## src/rtl/systolic_feeder_8x8.sv

```systemverilog
`default_nettype none
// ============================================================================
// Module   : systolic_feeder_8x8
// Purpose  : Accepts K-slices of A/B, applies the diagonal skew, drives and
//            flushes an 8x8 output-stationary systolic array.
// Revision : 1.0 - initial release
// ============================================================================
module systolic_feeder_8x8 #(
  parameter int data_width = 8,
  parameter int kw         = 8
) (
  input  logic                    clk_buf,
  input  logic                    rst,
  input  logic                    start,
  input  logic [kw-1:0]           k_len,
  output logic                    busy,
  output logic                    arr_clr,
  input  logic                    in_valid,
  output logic                    in_ready,
  input  logic [8*data_width-1:0] a_vec,
  input  logic [8*data_width-1:0] b_vec,
  output logic [8*data_width-1:0] a_in_flat,
  output logic [8*data_width-1:0] b_in_flat,
  output logic                    en,
  output logic                    done
);

  localparam int         LANES       = 8;
  localparam logic [3:0] C_FLUSH_MAX = 4'(2 * (LANES - 1));

  typedef enum logic [1:0] {
    S_IDLE  = 2'd0,
    S_FEED  = 2'd1,
    S_FLUSH = 2'd2,
    S_DONE  = 2'd3
  } state_t;

  state_t                  r_state;
  state_t                  w_next;
  logic [kw-1:0]           r_remain;
  logic [3:0]              r_flush_cnt;
  logic                    r_arr_clr;
  logic                    r_en;
  logic                    w_step;
  logic                    w_feed;
  logic [8*data_width-1:0] w_a_src;
  logic [8*data_width-1:0] w_b_src;

  assign w_feed  = (r_state == S_FEED);
  // FLUSH spends one extra non-stepping cycle so the last en beat lands in C before done.
  assign w_step  = (w_feed && in_valid) ||
                   ((r_state == S_FLUSH) && (r_flush_cnt != C_FLUSH_MAX));
  assign w_a_src = w_feed ? a_vec : '0;
  assign w_b_src = w_feed ? b_vec : '0;

  always_comb begin
    w_next = r_state;
    case (r_state)
      S_IDLE:  if (start) w_next = (k_len != '0) ? S_FEED : S_DONE;
      S_FEED:  if (in_valid && (r_remain == kw'(1))) w_next = S_FLUSH;
      S_FLUSH: if (r_flush_cnt == C_FLUSH_MAX) w_next = S_DONE;
      S_DONE:  w_next = S_IDLE;
      default: w_next = S_IDLE;
    endcase
  end

  always_ff @(posedge clk_buf or posedge rst) begin
    if (rst) begin
      r_state     <= S_IDLE;
      r_remain    <= '0;
      r_flush_cnt <= '0;
      r_arr_clr   <= 1'b0;
      r_en        <= 1'b0;
    end else begin
      r_state   <= w_next;
      r_arr_clr <= (r_state == S_IDLE) && start && (k_len != '0);
      r_en      <= w_step;
      if ((r_state == S_IDLE) && start)
        r_remain <= k_len;
      else if (w_feed && in_valid)
        r_remain <= r_remain - kw'(1);
      if (r_state == S_FLUSH)
        r_flush_cnt <= r_flush_cnt + 4'd1;
      else
        r_flush_cnt <= '0;
    end
  end

  // Lane i: i delay stages followed by the output register, all advanced on step.
  for (genvar i = 0; i < LANES; i++) begin : g_lane
    logic [data_width-1:0] r_a_out;
    logic [data_width-1:0] r_b_out;

    if (i == 0) begin : g_direct
      always_ff @(posedge clk_buf or posedge rst) begin
        if (rst) begin
          r_a_out <= '0;
          r_b_out <= '0;
        end else if (w_step) begin
          r_a_out <= w_a_src[0 +: data_width];
          r_b_out <= w_b_src[0 +: data_width];
        end
      end
    end else begin : g_delay
      logic [data_width-1:0] r_a_sr [i];
      logic [data_width-1:0] r_b_sr [i];

      always_ff @(posedge clk_buf or posedge rst) begin
        if (rst) begin
          for (int j = 0; j < i; j++) begin
            r_a_sr[j] <= '0;
            r_b_sr[j] <= '0;
          end
          r_a_out <= '0;
          r_b_out <= '0;
        end else if (w_step) begin
          r_a_sr[0] <= w_a_src[i*data_width +: data_width];
          r_b_sr[0] <= w_b_src[i*data_width +: data_width];
          for (int j = 1; j < i; j++) begin
            r_a_sr[j] <= r_a_sr[j-1];
            r_b_sr[j] <= r_b_sr[j-1];
          end
          r_a_out <= r_a_sr[i-1];
          r_b_out <= r_b_sr[i-1];
        end
      end
    end

    assign a_in_flat[i*data_width +: data_width] = r_a_out;
    assign b_in_flat[i*data_width +: data_width] = r_b_out;
  end

  assign busy     = (r_state != S_IDLE);
  assign in_ready = w_feed;
  assign done     = (r_state == S_DONE);
  assign arr_clr  = r_arr_clr;
  assign en       = r_en;

endmodule
`default_nettype wire

```

## config.mk

```make
export PLATFORM = asap7
export DESIGN_NAME = systolic_feeder_8x8
export DESIGN_NICKNAME = d
export VERILOG_FILES = /design/src/rtl/systolic_feeder_8x8.sv
export SDC_FILE = /design/constraint.sdc
export NUM_CORES = 1
export LEC_CHECK = 0
export ABC_AREA = 0
export ABC_CLOCK_PERIOD_IN_PS = 1239
export BUFFER_PORTS_ARGS = -buffer_cell BUFx4_ASAP7_75t_R
export CAP_MARGIN = 20
export CORE_MARGIN = 0.75
export CORE_UTILIZATION = 50
export CORNER = BC
export DETAILED_ROUTE_END_ITERATION = 10
export PLACE_DENSITY = 0.71
export SLEW_MARGIN = 0
export SYNTH_ARGS = -nofsm -noshare
export SYNTH_HDL_FRONTEND = slang
export SYNTH_SLANG_ARGS = --single-unit
```

## constraint.sdc

```tcl
# times in ps, capacitances in fF
create_clock -name clk_buf -period 1239 [get_ports clk_buf]
set_input_delay 0 -clock clk_buf [delete_from_list [all_inputs] [get_ports clk_buf]]
set_output_delay 0 -clock clk_buf [all_outputs]
set_load 2 [all_outputs]
```

# [Word-level counts from Yosys, hierarchy flattened]
# Index checks and enable logic that the tools add are counted.
# Widths: inputs -> output; s select.
[word_totals] out_inout_bits=133 reg_bits=592 wordCells=109 in_bits=140
[classes] n_reduce_logical=11 muxes=10 add_sub_neg=2 eq_ne=9
[op_table] op="$mux 64" count=2
[op_table] op="$mux 8" count=2
[op_table] op="$eq 8x1->1 const B" count=1
[op_table] op="$mux 2" count=4
[op_table] op="$pmux 2 s4" count=1
[op_table] op="$reduce_bool 8->1" count=1
[op_table] op="$sub 8x1->8 const B" count=1
[op_table] op="$logic_and 1x1->1" count=5
[op_table] op="$add 4x1->4 const B" count=1
[op_table] op="$eq 2x2->1 const B" count=2
[op_table] op="$eq 4x4->1 const B" count=1
[op_table] op="$mux 4" count=1
[op_table] op="$ne 2x2->1 const B" count=2
[op_table] op="$ne 4x4->1 const B" count=1
[op_table] op="$reduce_bool 2->1" count=2
[op_table] op="$reduce_and 3->1" count=1
[op_table] op="$eq 2x1->1 const B" count=1
[op_table] op="$logic_not 2->1" count=1
[op_table] op="$ne 2x1->1 const B" count=1
[op_table] op="$logic_or 1x1->1" count=1

# [Logic depth before layout (Yosys ltp)]
# Gate-level depths: netlist of run 1.
[depth] depth_word=4 ltp_mapped=8 ltp_nobuf=4

# [Worst setup path before layout of run 1]
# No wires, ideal clock.
[synth_timing] path_type="register to register" from="register r_flush_cnt[0]" to="register g_lane[1].r_a_out[1]" arrival_time_ps=194.9 path_buffers=3 required_time_ps=1224.4 period_less_slack_ps=209.5 setup_ps=14.6 slack_ps=1029.5 path_stages_with_launch=8 path_cell_list="DFFASRHQNx1 > INVx1 > OR4x1 > BUFx2 > AOI21x1 > BUFx2 > BUFx3 > OA21x2"
[synth_between] elab_chain_len=3
[synth_lines] element="from (decl)" line_no="41" text="logic [3:0] r_flush_cnt;"
[synth_lines] element="from (signal assigned)" line_no="83" text="r_flush_cnt <= r_flush_cnt + 4'd1;"
[synth_lines] element="$ne 4x4->1" line_no="52" text="((r_state == S_FLUSH) && (r_flush_cnt != C_FLUSH_MAX));"
[synth_lines] element="$logic_and 1x1->1" line_no="52"
[synth_lines] element="$logic_or 1x1->1" line_no="51" text="assign w_step = (w_feed && in_valid) ||"
[synth_lines] element="to (signal assigned)" line_no="123" text="r_a_out <= r_a_sr[i-1];"
[synth_lines] element="to (decl)" line_no="91" text="logic [data_width-1:0] r_a_out;"
# No other way between the ends.
# A chain may end at the register's enable or synchronous reset.

# [Final worst setup path of run 1]
[layout_timing] from="register r_state[0]" to="register g_lane[4].g_delay.r_a_sr[25] (netlist bit)"
[layout_between] elab_chain_len=3 word_cells_on_any_way=6 cone_classes="eq/ne (2); mux (1); reduce/logical (3)"
[layout_lines] element="from (decl)" line_no="38" text="state_t r_state;"
[layout_lines] element="from (signal assigned)" line_no="75" text="r_state <= w_next;"
[layout_lines] element="$eq 2x1->1 or $eq 2x2->1 (tied branches)" line_no="49, 52"
[layout_lines] element="$logic_and 1x1->1 (on tied branches)" line_no="51, 52"
[layout_lines] element="$logic_or 1x1->1" line_no="51"
[layout_lines] element="to (signal, indexed assignment)" line_no="120" text="r_a_sr[j] <= r_a_sr[j-1];"
[layout_lines] element="to (decl)" line_no="105" text="logic [data_width-1:0] r_a_sr [i];"
# Parallel ways exist; a longest one is shown, timed or not.

==> results of run 1 <==
==> worst min path at each step <==
stage | from | endpoint | depth (start not counted)
6_report | k_len[7] | r_remain[7] | 7
5_1_grt | k_len[7] | r_remain[7] | 7
4_1_cts | b_vec[44] | g_lane[5].g_delay.r_b_sr[36] | 7
3_5_place_dp | k_len[5] | r_remain[5] | 2
3_3_place_gp | k_len[5] | r_remain[5] | 2
2_1_floorplan | start | arr_clr | 2
==> flip-flops by register name, summed over array words and instances (netlist names) <==
name                   flops
r_remain                   8
en                         1
r_flush_cnt                4
g_lane.r_a_out            64
r_state                    2
g_lane.r_b_out            64
g_lane.g_delay.r_b_sr    224
g_lane.g_delay.r_a_sr    224
arr_clr                    1
==> cells in the final DEF, fill, tap and decap left out, types with 2 or more instances in the layout <==
master / synthesis / routed
INVx4: 0 / 4
XOR2x2: 2 / 2
BUFx4: 0 / 271
BUFx2: 259 / 741
TIEHIx1: 1 / 592
AND4x1: 132 / 132
AND2x6: 0 / 2
OR3x1: 3 / 3
INVx5: 0 / 4
OR4x1: 3 / 2
AO222x2: 2 / 2
BUFx8: 0 / 6
BUFx12: 0 / 9
NOR2x1: 4 / 4
OA211x2: 2 / 2
AND3x1: 8 / 8
AND2x2: 5 / 3
BUFx16f: 0 / 31
DFFASRHQNx1: 592 / 592
OA21x2: 448 / 448
NAND2x1: 3 / 3
AO32x1: 3 / 3
INVx1: 594 / 593
INVx3: 0 / 3
AO221x1: 450 / 450
NAND3x1: 2 / 2
BUFx3: 49 / 12
BUFx6f: 0 / 12
AO21x1: 137 / 137
==> area by class of cell <==
cell class / instances / share of cell area (%)
tie cells: 592 / 4.93
clock inverters: 11 / 0.239
flip-flops and latches: 592 / 42.7
well taps: 266 / 1.48
inverters: 595 / 4.97
clock buffers: 45 / 2.32
repair buffers: 1037 / 16.3
multi-input cells: 1212 / 27.0
==> logic make-up after synthesis <==
logic type,synth area share [%]
buffers and inverters,11.8
DFF,54.0
xor gates and xnor gates,0.0772
other,0.0105
and+or+nand+nor,3.97
AOI/OAI and AO/OA,30.1
==> routing by layer <==
metal	vias to the layer above	global-route usage (%)	part of all wire [%]
M1	11605	-	-
M2	17016	29.1	29
M3	3649	25.1	51
M4	342	2.56	17
M5	0	2.39	3.1
M6	0	0	0
M7	-	0	0
==> worst max-delay path: stages, from the launching register on <==
cell and delay (ps):
DFFASRHQNx1 72, INVx2 97, BUFx3 69, AND3x1 59
AOI21x1 13, BUFx3 52, BUFx6f 45, BUFx6f 64
AO21x1 42, BUFx2 15
==> through the flow <==
step | setup WS (ps) | total power [mW]
detailed placement | 601 | 3.00
floorplan | 97.5 | 2.85
global placement | 614 | 2.98
finish | 496 | 3.72
global route | 497 | 3.84
CTS | 589 | 3.70
==> power groups by stage <==
stage / clock network [mW] / registers, mW / logic [mW]
6_report: 0.542 / 1.32 / 1.86
5_1_grt: 0.566 / 1.33 / 1.94
4_1_cts: 0.545 / 1.32 / 1.83
3_5_place_dp: 0 / 1.34 / 1.66
3_3_place_gp: 0 / 1.34 / 1.64
2_1_floorplan: 0 / 1.37 / 1.48
==> flow_summary.yaml, run 1 <==
sta:
  timing.final.crit_share_pct: 60.0
  period_minus_slack_ps: 743
  hold_violations: 1
  max_freq_ghz: 1.35
  whs_ps: -1.86
  rsz0062_at_grt: "false"
  slew_viol_final: 37
  slew_headroom_pct: -10.1
  tns_ps: 0
  setup_viol_count_final: 0
  skew_ps: 12.1
  worst_pin_slew_ps: 352
power_and_ir_drop:
  clkPwrFrac_pct: 14.5
  peakVddDrop_uv: 3000
  seq_power_share_pct: 35.5
  combPwrFrac_pct: 49.9
  p_switching_mw: 1.24
  intPower_mw: 2.48
  switching_share_pct: 33.4
  cellLeakagePower_nw: 233
  power_density_nw_per_um2: 7090
grt:
  grt_overflow: 0
  grt_max_degree: 210
  gr-usage-all-layers_pct: 12.1
  grt_pass1_vias: 29623
  grt_first_pass_wirelength_um: 15200
clock_tree:
  ctsHoldBuffers: 723
  cts_tree: "done"
  clock_path_buffers: 3
  cts_htree_levels: 1
  post-cts-setup-buffers: 0
  cts_sinks: 592
  cts.reportedPaths.clkPinSlew_ps: 23
  ctsResizeCount: 0
  cts_buffers: 30
  cts-root-buf: "BUFx8"
  insertion_delay_ps: 82
placed_design:
  place_area_um2: 457
  dp_hpwl_um: 4660
  io_buffers: 272
  dp.cells: 3554
  gp_congestion: 0.544
yosys:
  async_reset_ff_share_pct: 100
  synth_area_um2: 415
  syn_avg_cell_area_um2: 0.153
  synth_cells: 2708
  synth_cell_types: 29
  netlist_top_cells_area: "DFFASRHQNx1 (54%), AO221x1 (16%), OA21x2 (11%)"
  ys.flop_type: "DFFASRHQNx1"
  synth_top_area_cell: "DFFASRHQNx1"
  ys_seq_area_share_pct: 54.0
  synth_commonest_cells: "INVx1 (594), DFFASRHQNx1 (592), AO221x1 (450), OA21x2 (448), BUFx2 (259)"
  yosysWarningCount: 1
  yosys.area.top_type_share_pct: 54.0
  synth.ff_latch_count: 592
  yosysMostFrequentCell: "INVx1"
critical_path:
  crit_path_end: "g_lane[4].g_delay.r_a_sr[25]"
  cp-startpoint: "r_state[0]"
  r2r-start: "r_state[0]"
  worstSetupPathType: "reg -> reg"
  startpoint_type: "flip-flop"
  crit_path_end_kind: "flip-flop"
  r2r_cells: 9
  timing.rr.end: "g_lane[4].g_delay.r_a_sr[25]"
  worst_ep_arrival_time_ps: 816
  regToRegSetupSlack_ps: 496
  crit_fanout: 151
  worstPathRequired_ps: 1312
cells_and_area:
  final_net_count: 4200
  drive_above_1_share_pct: 38.1
  ff_latch_area_um2: 224
  fin_util_pct: 63.7
  fill_cells: 3899
  syn2layout_area_growth_pct: 26.4
  multiInputGateArea_um2: 142
  final_cells: 4350
  fin_area_um2: 525
  num_antenna_cells: 0
routing:
  drc: 0
  m2_length_um: 2760
  wl_m3_um: 4810
  ant_nets: 0
  drt_iter0_drc: 2143
  firstDrtPassIters: 7
  m4_wirelength_um: 1600
  vias: 32612
  routed_wl_um: 9460
  vias_per_cell: 7.50
  wl_per_cell_um: 2.17
floorplan:
  die_area_um2: 920
  die_w_um: 30.3
  die_h_um: 30.3
  row_count: 106
  initial_core_util_pct: 50.4
  coreArea_um2: 824
  io_pins: 273
outcome:
  violations: "hold timing, slew limit"
  outcome: "complete, but fails checks"
min_path:
  hp-class: "in -> reg"
job:
  cap_violations: 0
Power figures use the tool's default switching activity.
==> run 2, diff against run 1 <==
--- a/config.mk
+++ b/config.mk
@@ -6,14 +6,14 @@
 export NUM_CORES = 1
 export LEC_CHECK = 0
 export ABC_AREA = 0
-export ABC_CLOCK_PERIOD_IN_PS = 1239
+export ABC_CLOCK_PERIOD_IN_PS = 670
 export BUFFER_PORTS_ARGS = -buffer_cell BUFx4_ASAP7_75t_R
 export CAP_MARGIN = 20
 export CORE_MARGIN = 0.75
 export CORE_UTILIZATION = 50
 export CORNER = BC
 export DETAILED_ROUTE_END_ITERATION = 10
-export PLACE_DENSITY = 0.71
+export PLACE_DENSITY = 0.74
 export SLEW_MARGIN = 0
 export SYNTH_ARGS = -nofsm -noshare
 export SYNTH_HDL_FRONTEND = slang
==> constraint.sdc (replaced) <==
# times in ps, capacitances in fF
create_clock -name clk_buf -period 670 [get_ports clk_buf]
set_input_delay 0 -clock clk_buf [delete_from_list [all_inputs] [get_ports clk_buf]]
set_output_delay 0 -clock clk_buf [all_outputs]
set_load 2 [all_outputs]
==> run 2 against run 1 <==
  * The run now ends clean
  * Cell count up 0.92%
  * Worst setup slack worse by 280 ps
  * Hold slack better by 6.8 ps
  * Critical path depth down 2
  * Count of clock-buffer cells in the layout down 2
  * Sequential power up 85%
  * Fmax up 63%
  * Sequential share of layout area down 0.28 points
  * Highest routed layer is now M7
==> flow_summary.yaml, run 2 (synthesized netlist as in run 1, its figures left out) <==
clock_tree:
  cts_htree_levels: 1
  clock_path_buffers: 3
  insertion_delay_ps: 83
  cts_tree: "done"
  cts.reportedPaths.clkPinSlew_ps: 16
  cts-root-buf: "BUFx8"
  cts_sinks: 592
  post-cts-setup-buffers: 0
  cts_buffers: 31
cells_and_area:
  final_net_count: 4239
  num_antenna_cells: 0
  final_cell_mix: "BUFx2 (764), INVx1 (593), DFFASRHQNx1 (592), TIEHIx1 (592), AO221x1 (450)"
  fin_util_pct: 64.1
  largestRegisters: "g_lane.g_delay.r_a_sr x224, g_lane.g_delay.r_b_sr x224"
  syn2layout_area_growth_pct: 27.2
  final_common_cell: "BUFx2"
  drive_above_1_share_pct: 38.7
critical_path:
  crit_fanout: 76
  crit_path_end_kind: "flip-flop"
  cp-startpoint: "r_state[0]"
  worstSetupPathType: "reg -> reg"
  startpoint_type: "flip-flop"
  worstPathRequired_ps: 744
  cpPeakStageDelay_ps: 83
  slowest_stage: "INVx2"
  worst_ep_arrival_time_ps: 531
  r2r-start: "r_state[0]"
  crit_chain: "INVx2 -> AND3x1 -> AOI21x1 -> BUFx10 -> BUFx6f -> AO21x1 -> BUFx2"
floorplan:
  die_w_um: 30.3
  io_pins: 273
  die_area_um2: 920
  row_count: 106
  die_h_um: 30.3
  coreArea_um2: 824
  initial_core_util_pct: 50.4
power_and_ir_drop:
  peakVddDrop_uv: 4450
  power_density_nw_per_um2: 13100
  combPwrFrac_pct: 50.2
  seq_power_share_pct: 35.3
  intPower_mw: 4.57
  switching_share_pct: 33.7
  clkPwrFrac_pct: 14.5
  p_switching_mw: 2.33
  cellLeakagePower_nw: 237
sta:
  timing.final.crit_share_pct: 68.3
  postLayoutSetupSlackWorst_ps: 213
  slew_viol_final: 0
  setup_viol_count_final: 0
  skew_ps: 12.8
  slew_headroom_pct: 4.92
  max_freq_ghz: 2.19
  hold_violations: 0
  worst_pin_slew_ps: 304
  period_minus_slack_ps: 457
  tns_ps: 0
  rsz0062_at_grt: "false"
min_path:
  hp-start: "a_vec[8]"
  hp-class: "in -> reg"
placed_design:
  dp_hpwl_um: 4420
  place_ws_ps: 267
  gp_congestion: 0.547
  io_buffers: 272
routing:
  drc: 0
  drt_iter0_drc: 2370
  ant_nets: 0
  routed_wl_um: 9680
  firstDrtPassIters: 9
  vias_per_cell: 7.49
  wl_per_cell_um: 2.21
  vias: 32897
grt:
  grt_first_pass_wirelength_um: 15200
  gr-usage-all-layers_pct: 12.1
  grt_pass1_vias: 29221
  grt_overflow: 0
  grt_max_degree: 193
outcome:
  outcome: "finished clean"
job:
  cap_violations: 0
## run 2: final timing paths
| kind | slack [ps] | endpoint | cells after the start |
|---|---|---|---|
| min | 5 | g_lane[1].g_delay.r_a_sr[0] | 8 |
| max | 213 | g_lane[6].g_delay.r_a_sr[45] | 7 |
| max in group asynchronous | 547 | g_lane[7].g_delay.r_b_sr[53] | 9 |
| max reg2reg | 213 | g_lane[6].g_delay.r_a_sr[45] | 7 |
| min in group asynchronous | 8 | g_lane[5].g_delay.r_b_sr[6] | 8 |
| min reg2reg | 40 | g_lane[5].g_delay.r_a_sr[16] | 2 |
## run 2: critical path: cells and delay by family (launching register included)
kind | cells | cell delay [ps]
buffers and inverters | 4 | 160
AOI/OAI and AO/OA | 2 | 82
DFF | 1 | 72
and+or+nand+nor | 1 | 64
## run 2: metal layers
layer / up-vias / wire, um / GRT usage, %
M7: - / 6 / 0.0661
M6: 2 / 0 / 0
M5: 2 / 280 / 2.22
M4: 304 / 1660 / 2.41
M3: 3810 / 4970 / 24.9
M2: 17095 / 2770 / 29.8
M1: 11684 / - / -
## run 2: final cells by class
| class | count | area (um^2) |
|---|---|---|
| flip-flops and latches | 592 | 224 |
| fillers | 3634 | 295 |
| clock inverters | 15 | 1.65 |
| multi-input cells | 1212 | 142 |
| tie cells | 592 | 25.9 |
| clock buffers | 43 | 11.7 |
| repair buffers | 1075 | 88.9 |
| well taps | 266 | 7.76 |
| inverters | 595 | 26.1 |
## run 2: what timing repair did
action,4_1_cts,5_1_grt
endpoints found under the setup margin,0,0
hold buffers,726,37
endpoints found under the hold margin,327,37
## run 2: metrics by stage
step	cell area [um^2]	hold slack [ps]	power, mW	instances
floorplan	441	2.15	5.23	3299
global route	528	0.777	7.11	4390
global placement	458	25.9	5.54	3565
detailed placement	458	25.8	5.57	3566
finish	528	4.97	6.90	4390
CTS	525	-10.4	6.85	4350
## run 2: power by group through the flow
stage	combinational (mW)	clock (mW)	sequential (mW)
floorplan	2.74	0	2.49
global placement	3.08	0	2.46
detailed placement	3.10	0	2.47
CTS	3.41	1.01	2.44
global route	3.61	1.04	2.46
finish	3.46	0.999	2.44
==> run 3, diff against run 2 <==
--- a/config.mk
+++ b/config.mk
@@ -6,7 +6,7 @@
 export NUM_CORES = 1
 export LEC_CHECK = 0
 export ABC_AREA = 0
-export ABC_CLOCK_PERIOD_IN_PS = 670
+export ABC_CLOCK_PERIOD_IN_PS = 406
 export BUFFER_PORTS_ARGS = -buffer_cell BUFx4_ASAP7_75t_R
 export CAP_MARGIN = 20
 export CORE_MARGIN = 0.75
==> constraint.sdc (replaced) <==
# times in ps, capacitances in fF
create_clock -name clk_buf -period 406 [get_ports clk_buf]
set_input_delay 0 -clock clk_buf [delete_from_list [all_inputs] [get_ports clk_buf]]
set_output_delay 0 -clock clk_buf [all_outputs]
set_load 2 [all_outputs]
==> run 3 against run 2 <==
  * Clock power grew 59%
  * Register-to-register slack lost 190 ps
  * Critical path depth fell by 1
  * Sequential power rose by 65%
  * Sequential share of layout area rose by 0.11 points
  * Utilization fell by 0.17 points
  * Clock skew decreased by 2.5 ps
  * Count of clock-buffer cells in the layout shrank 4
  * Cell count down 0.21%
==> flow_summary.yaml, run 3 (synthesized netlist as in run 1, its figures left out) <==
critical_path:
  regToRegSetupSlack_ps: 21
  worst_ep_arrival_time_ps: 455
  crit_path_end_kind: "flip-flop"
  r2r_cells: 6
  startpoint_type: "flip-flop"
  timing.rr.end: "g_lane[5].g_delay.r_a_sr[33]"
  worstSetupPathType: "reg -> reg"
  worstPathRequired_ps: 476
  r2r-start: "r_state[0]"
  crit_fanout: 105
grt:
  grt_max_degree: 146
  grt_overflow: 0
  grt_first_pass_wirelength_um: 15400
  grt_pass1_vias: 29646
  gr-usage-all-layers_pct: 12.3
cells_and_area:
  syn2layout_area_growth_pct: 26.8
  fill_cells: 3679
  num_antenna_cells: 0
  final_net_count: 4231
  drive_above_1_share_pct: 38.6
  final_cells: 4381
  fin_util_pct: 64.0
  fin_area_um2: 527
  largestRegisters: "g_lane.g_delay.r_a_sr x224, g_lane.g_delay.r_b_sr x224"
  final_cell_mix: "BUFx2 (742), INVx1 (593), DFFASRHQNx1 (592), TIEHIx1 (592), AO221x1 (450)"
  final_common_cell: "BUFx2"
floorplan:
  die_h_um: 30.3
  io_pins: 273
  initial_core_util_pct: 50.4
  coreArea_um2: 824
  row_count: 106
  die_area_um2: 920
  die_w_um: 30.3
routing:
  drt_iter0_drc: 2144
  routed_wl_um: 9680
  wl_per_cell_um: 2.21
  drc: 0
  firstDrtPassIters: 6
  vias: 33267
  ant_nets: 0
  vias_per_cell: 7.59
clock_tree:
  cts-root-buf: "BUFx8"
  post-cts-setup-buffers: 0
  insertion_delay_ps: 80
  cts_sinks: 592
  cts.reportedPaths.clkPinSlew_ps: 20
  cts_htree_levels: 1
  ctsHoldBuffers: 729
  clock_path_buffers: 3
  cts_tree: "done"
  cts_buffers: 31
sta:
  rsz0062_at_grt: "false"
  tns_ps: 0
  max_freq_ghz: 2.59
  hold_violations: 0
  skew_ps: 10.3
  slew_viol_final: 0
  whs_ps: 2.81
  setup_viol_count_final: 0
  period_minus_slack_ps: 385
  postLayoutSetupSlackWorst_ps: 20.5
  slew_headroom_pct: 19.5
  worst_pin_slew_ps: 258
  timing.final.crit_share_pct: 94.9
job:
  cap_violations: 0
placed_design:
  dp.cells: 3585
  place_ws_ps: 81.0
  gp_congestion: 0.556
  io_buffers: 272
  place_area_um2: 460
  dp_hpwl_um: 4690
power_and_ir_drop:
  cellLeakagePower_nw: 235
  peakVddDrop_uv: 6860
  power_mw: 11.3
  power_density_nw_per_um2: 21500
min_path:
  whs_endpoint: "g_lane[7].g_delay.r_a_sr[55]"
  whs_path_depth: 8
  hp-start: "a_vec[63]"
  hp-class: "in -> reg"
outcome:
  outcome: "finished clean"
[run 3: report_power, final]
group          total (mW)  internal (mW)  switching, mW  leakage (nW)
Combinational        5.74           3.00           2.74           152
Sequential           4.02           3.70          0.315          71.4
Clock                1.59          0.780          0.810          12.0
Total                11.3           7.49           3.86           235
[run 3: final cells by class]
cell class              instances  area (um^2)  area share, %
flip-flops and latches        592          224           42.6
well taps                     266         7.76           1.47
multi-input cells            1212          142           26.9
clock buffers                  39         10.7           2.03
tie cells                     592         25.9           4.91
repair buffers               1067         87.9           16.7
inverters                     595         26.2           4.97
clock inverters                18         2.16          0.409
[run 3: worst max-delay path by stage]
stage	start	end	cells past startpoint	slack, ps
2_1_floorplan	rst	arr_clr	1	30
3_3_place_gp	r_state[0]	g_lane[1].r_b_out[7]	6	85
3_5_place_dp	r_state[0]	g_lane[6].r_b_out[2]	6	81
4_1_cts	r_state[0]	g_lane[0].r_a_out[6]	7	64
5_1_grt	r_state[0]	g_lane[5].g_delay.r_a_sr[33]	6	39
6_report	r_state[0]	g_lane[5].g_delay.r_a_sr[33]	6	21
[run 3: worst max-delay path, stage by stage (launching register included)]
cell and delay [ps]:
DFFASRHQNx1 73, INVx2 50, AND3x1 55, AOI21x1 39, BUFx6f 32, AO21x1 38, BUFx2 14
[run 3: metal layers]
metal | share of wire, % | GRT usage (%) | vias to the layer above | wire, um
M7 | 0 | 0 | - | 0
M6 | 0.021 | 0 | 0 | 2
M5 | 2.9 | 2.10 | 10 | 278
M4 | 18 | 3.19 | 343 | 1710
M3 | 51 | 25.6 | 3874 | 4910
M2 | 29 | 29.6 | 17373 | 2780
M1 | - | - | 11667 | -
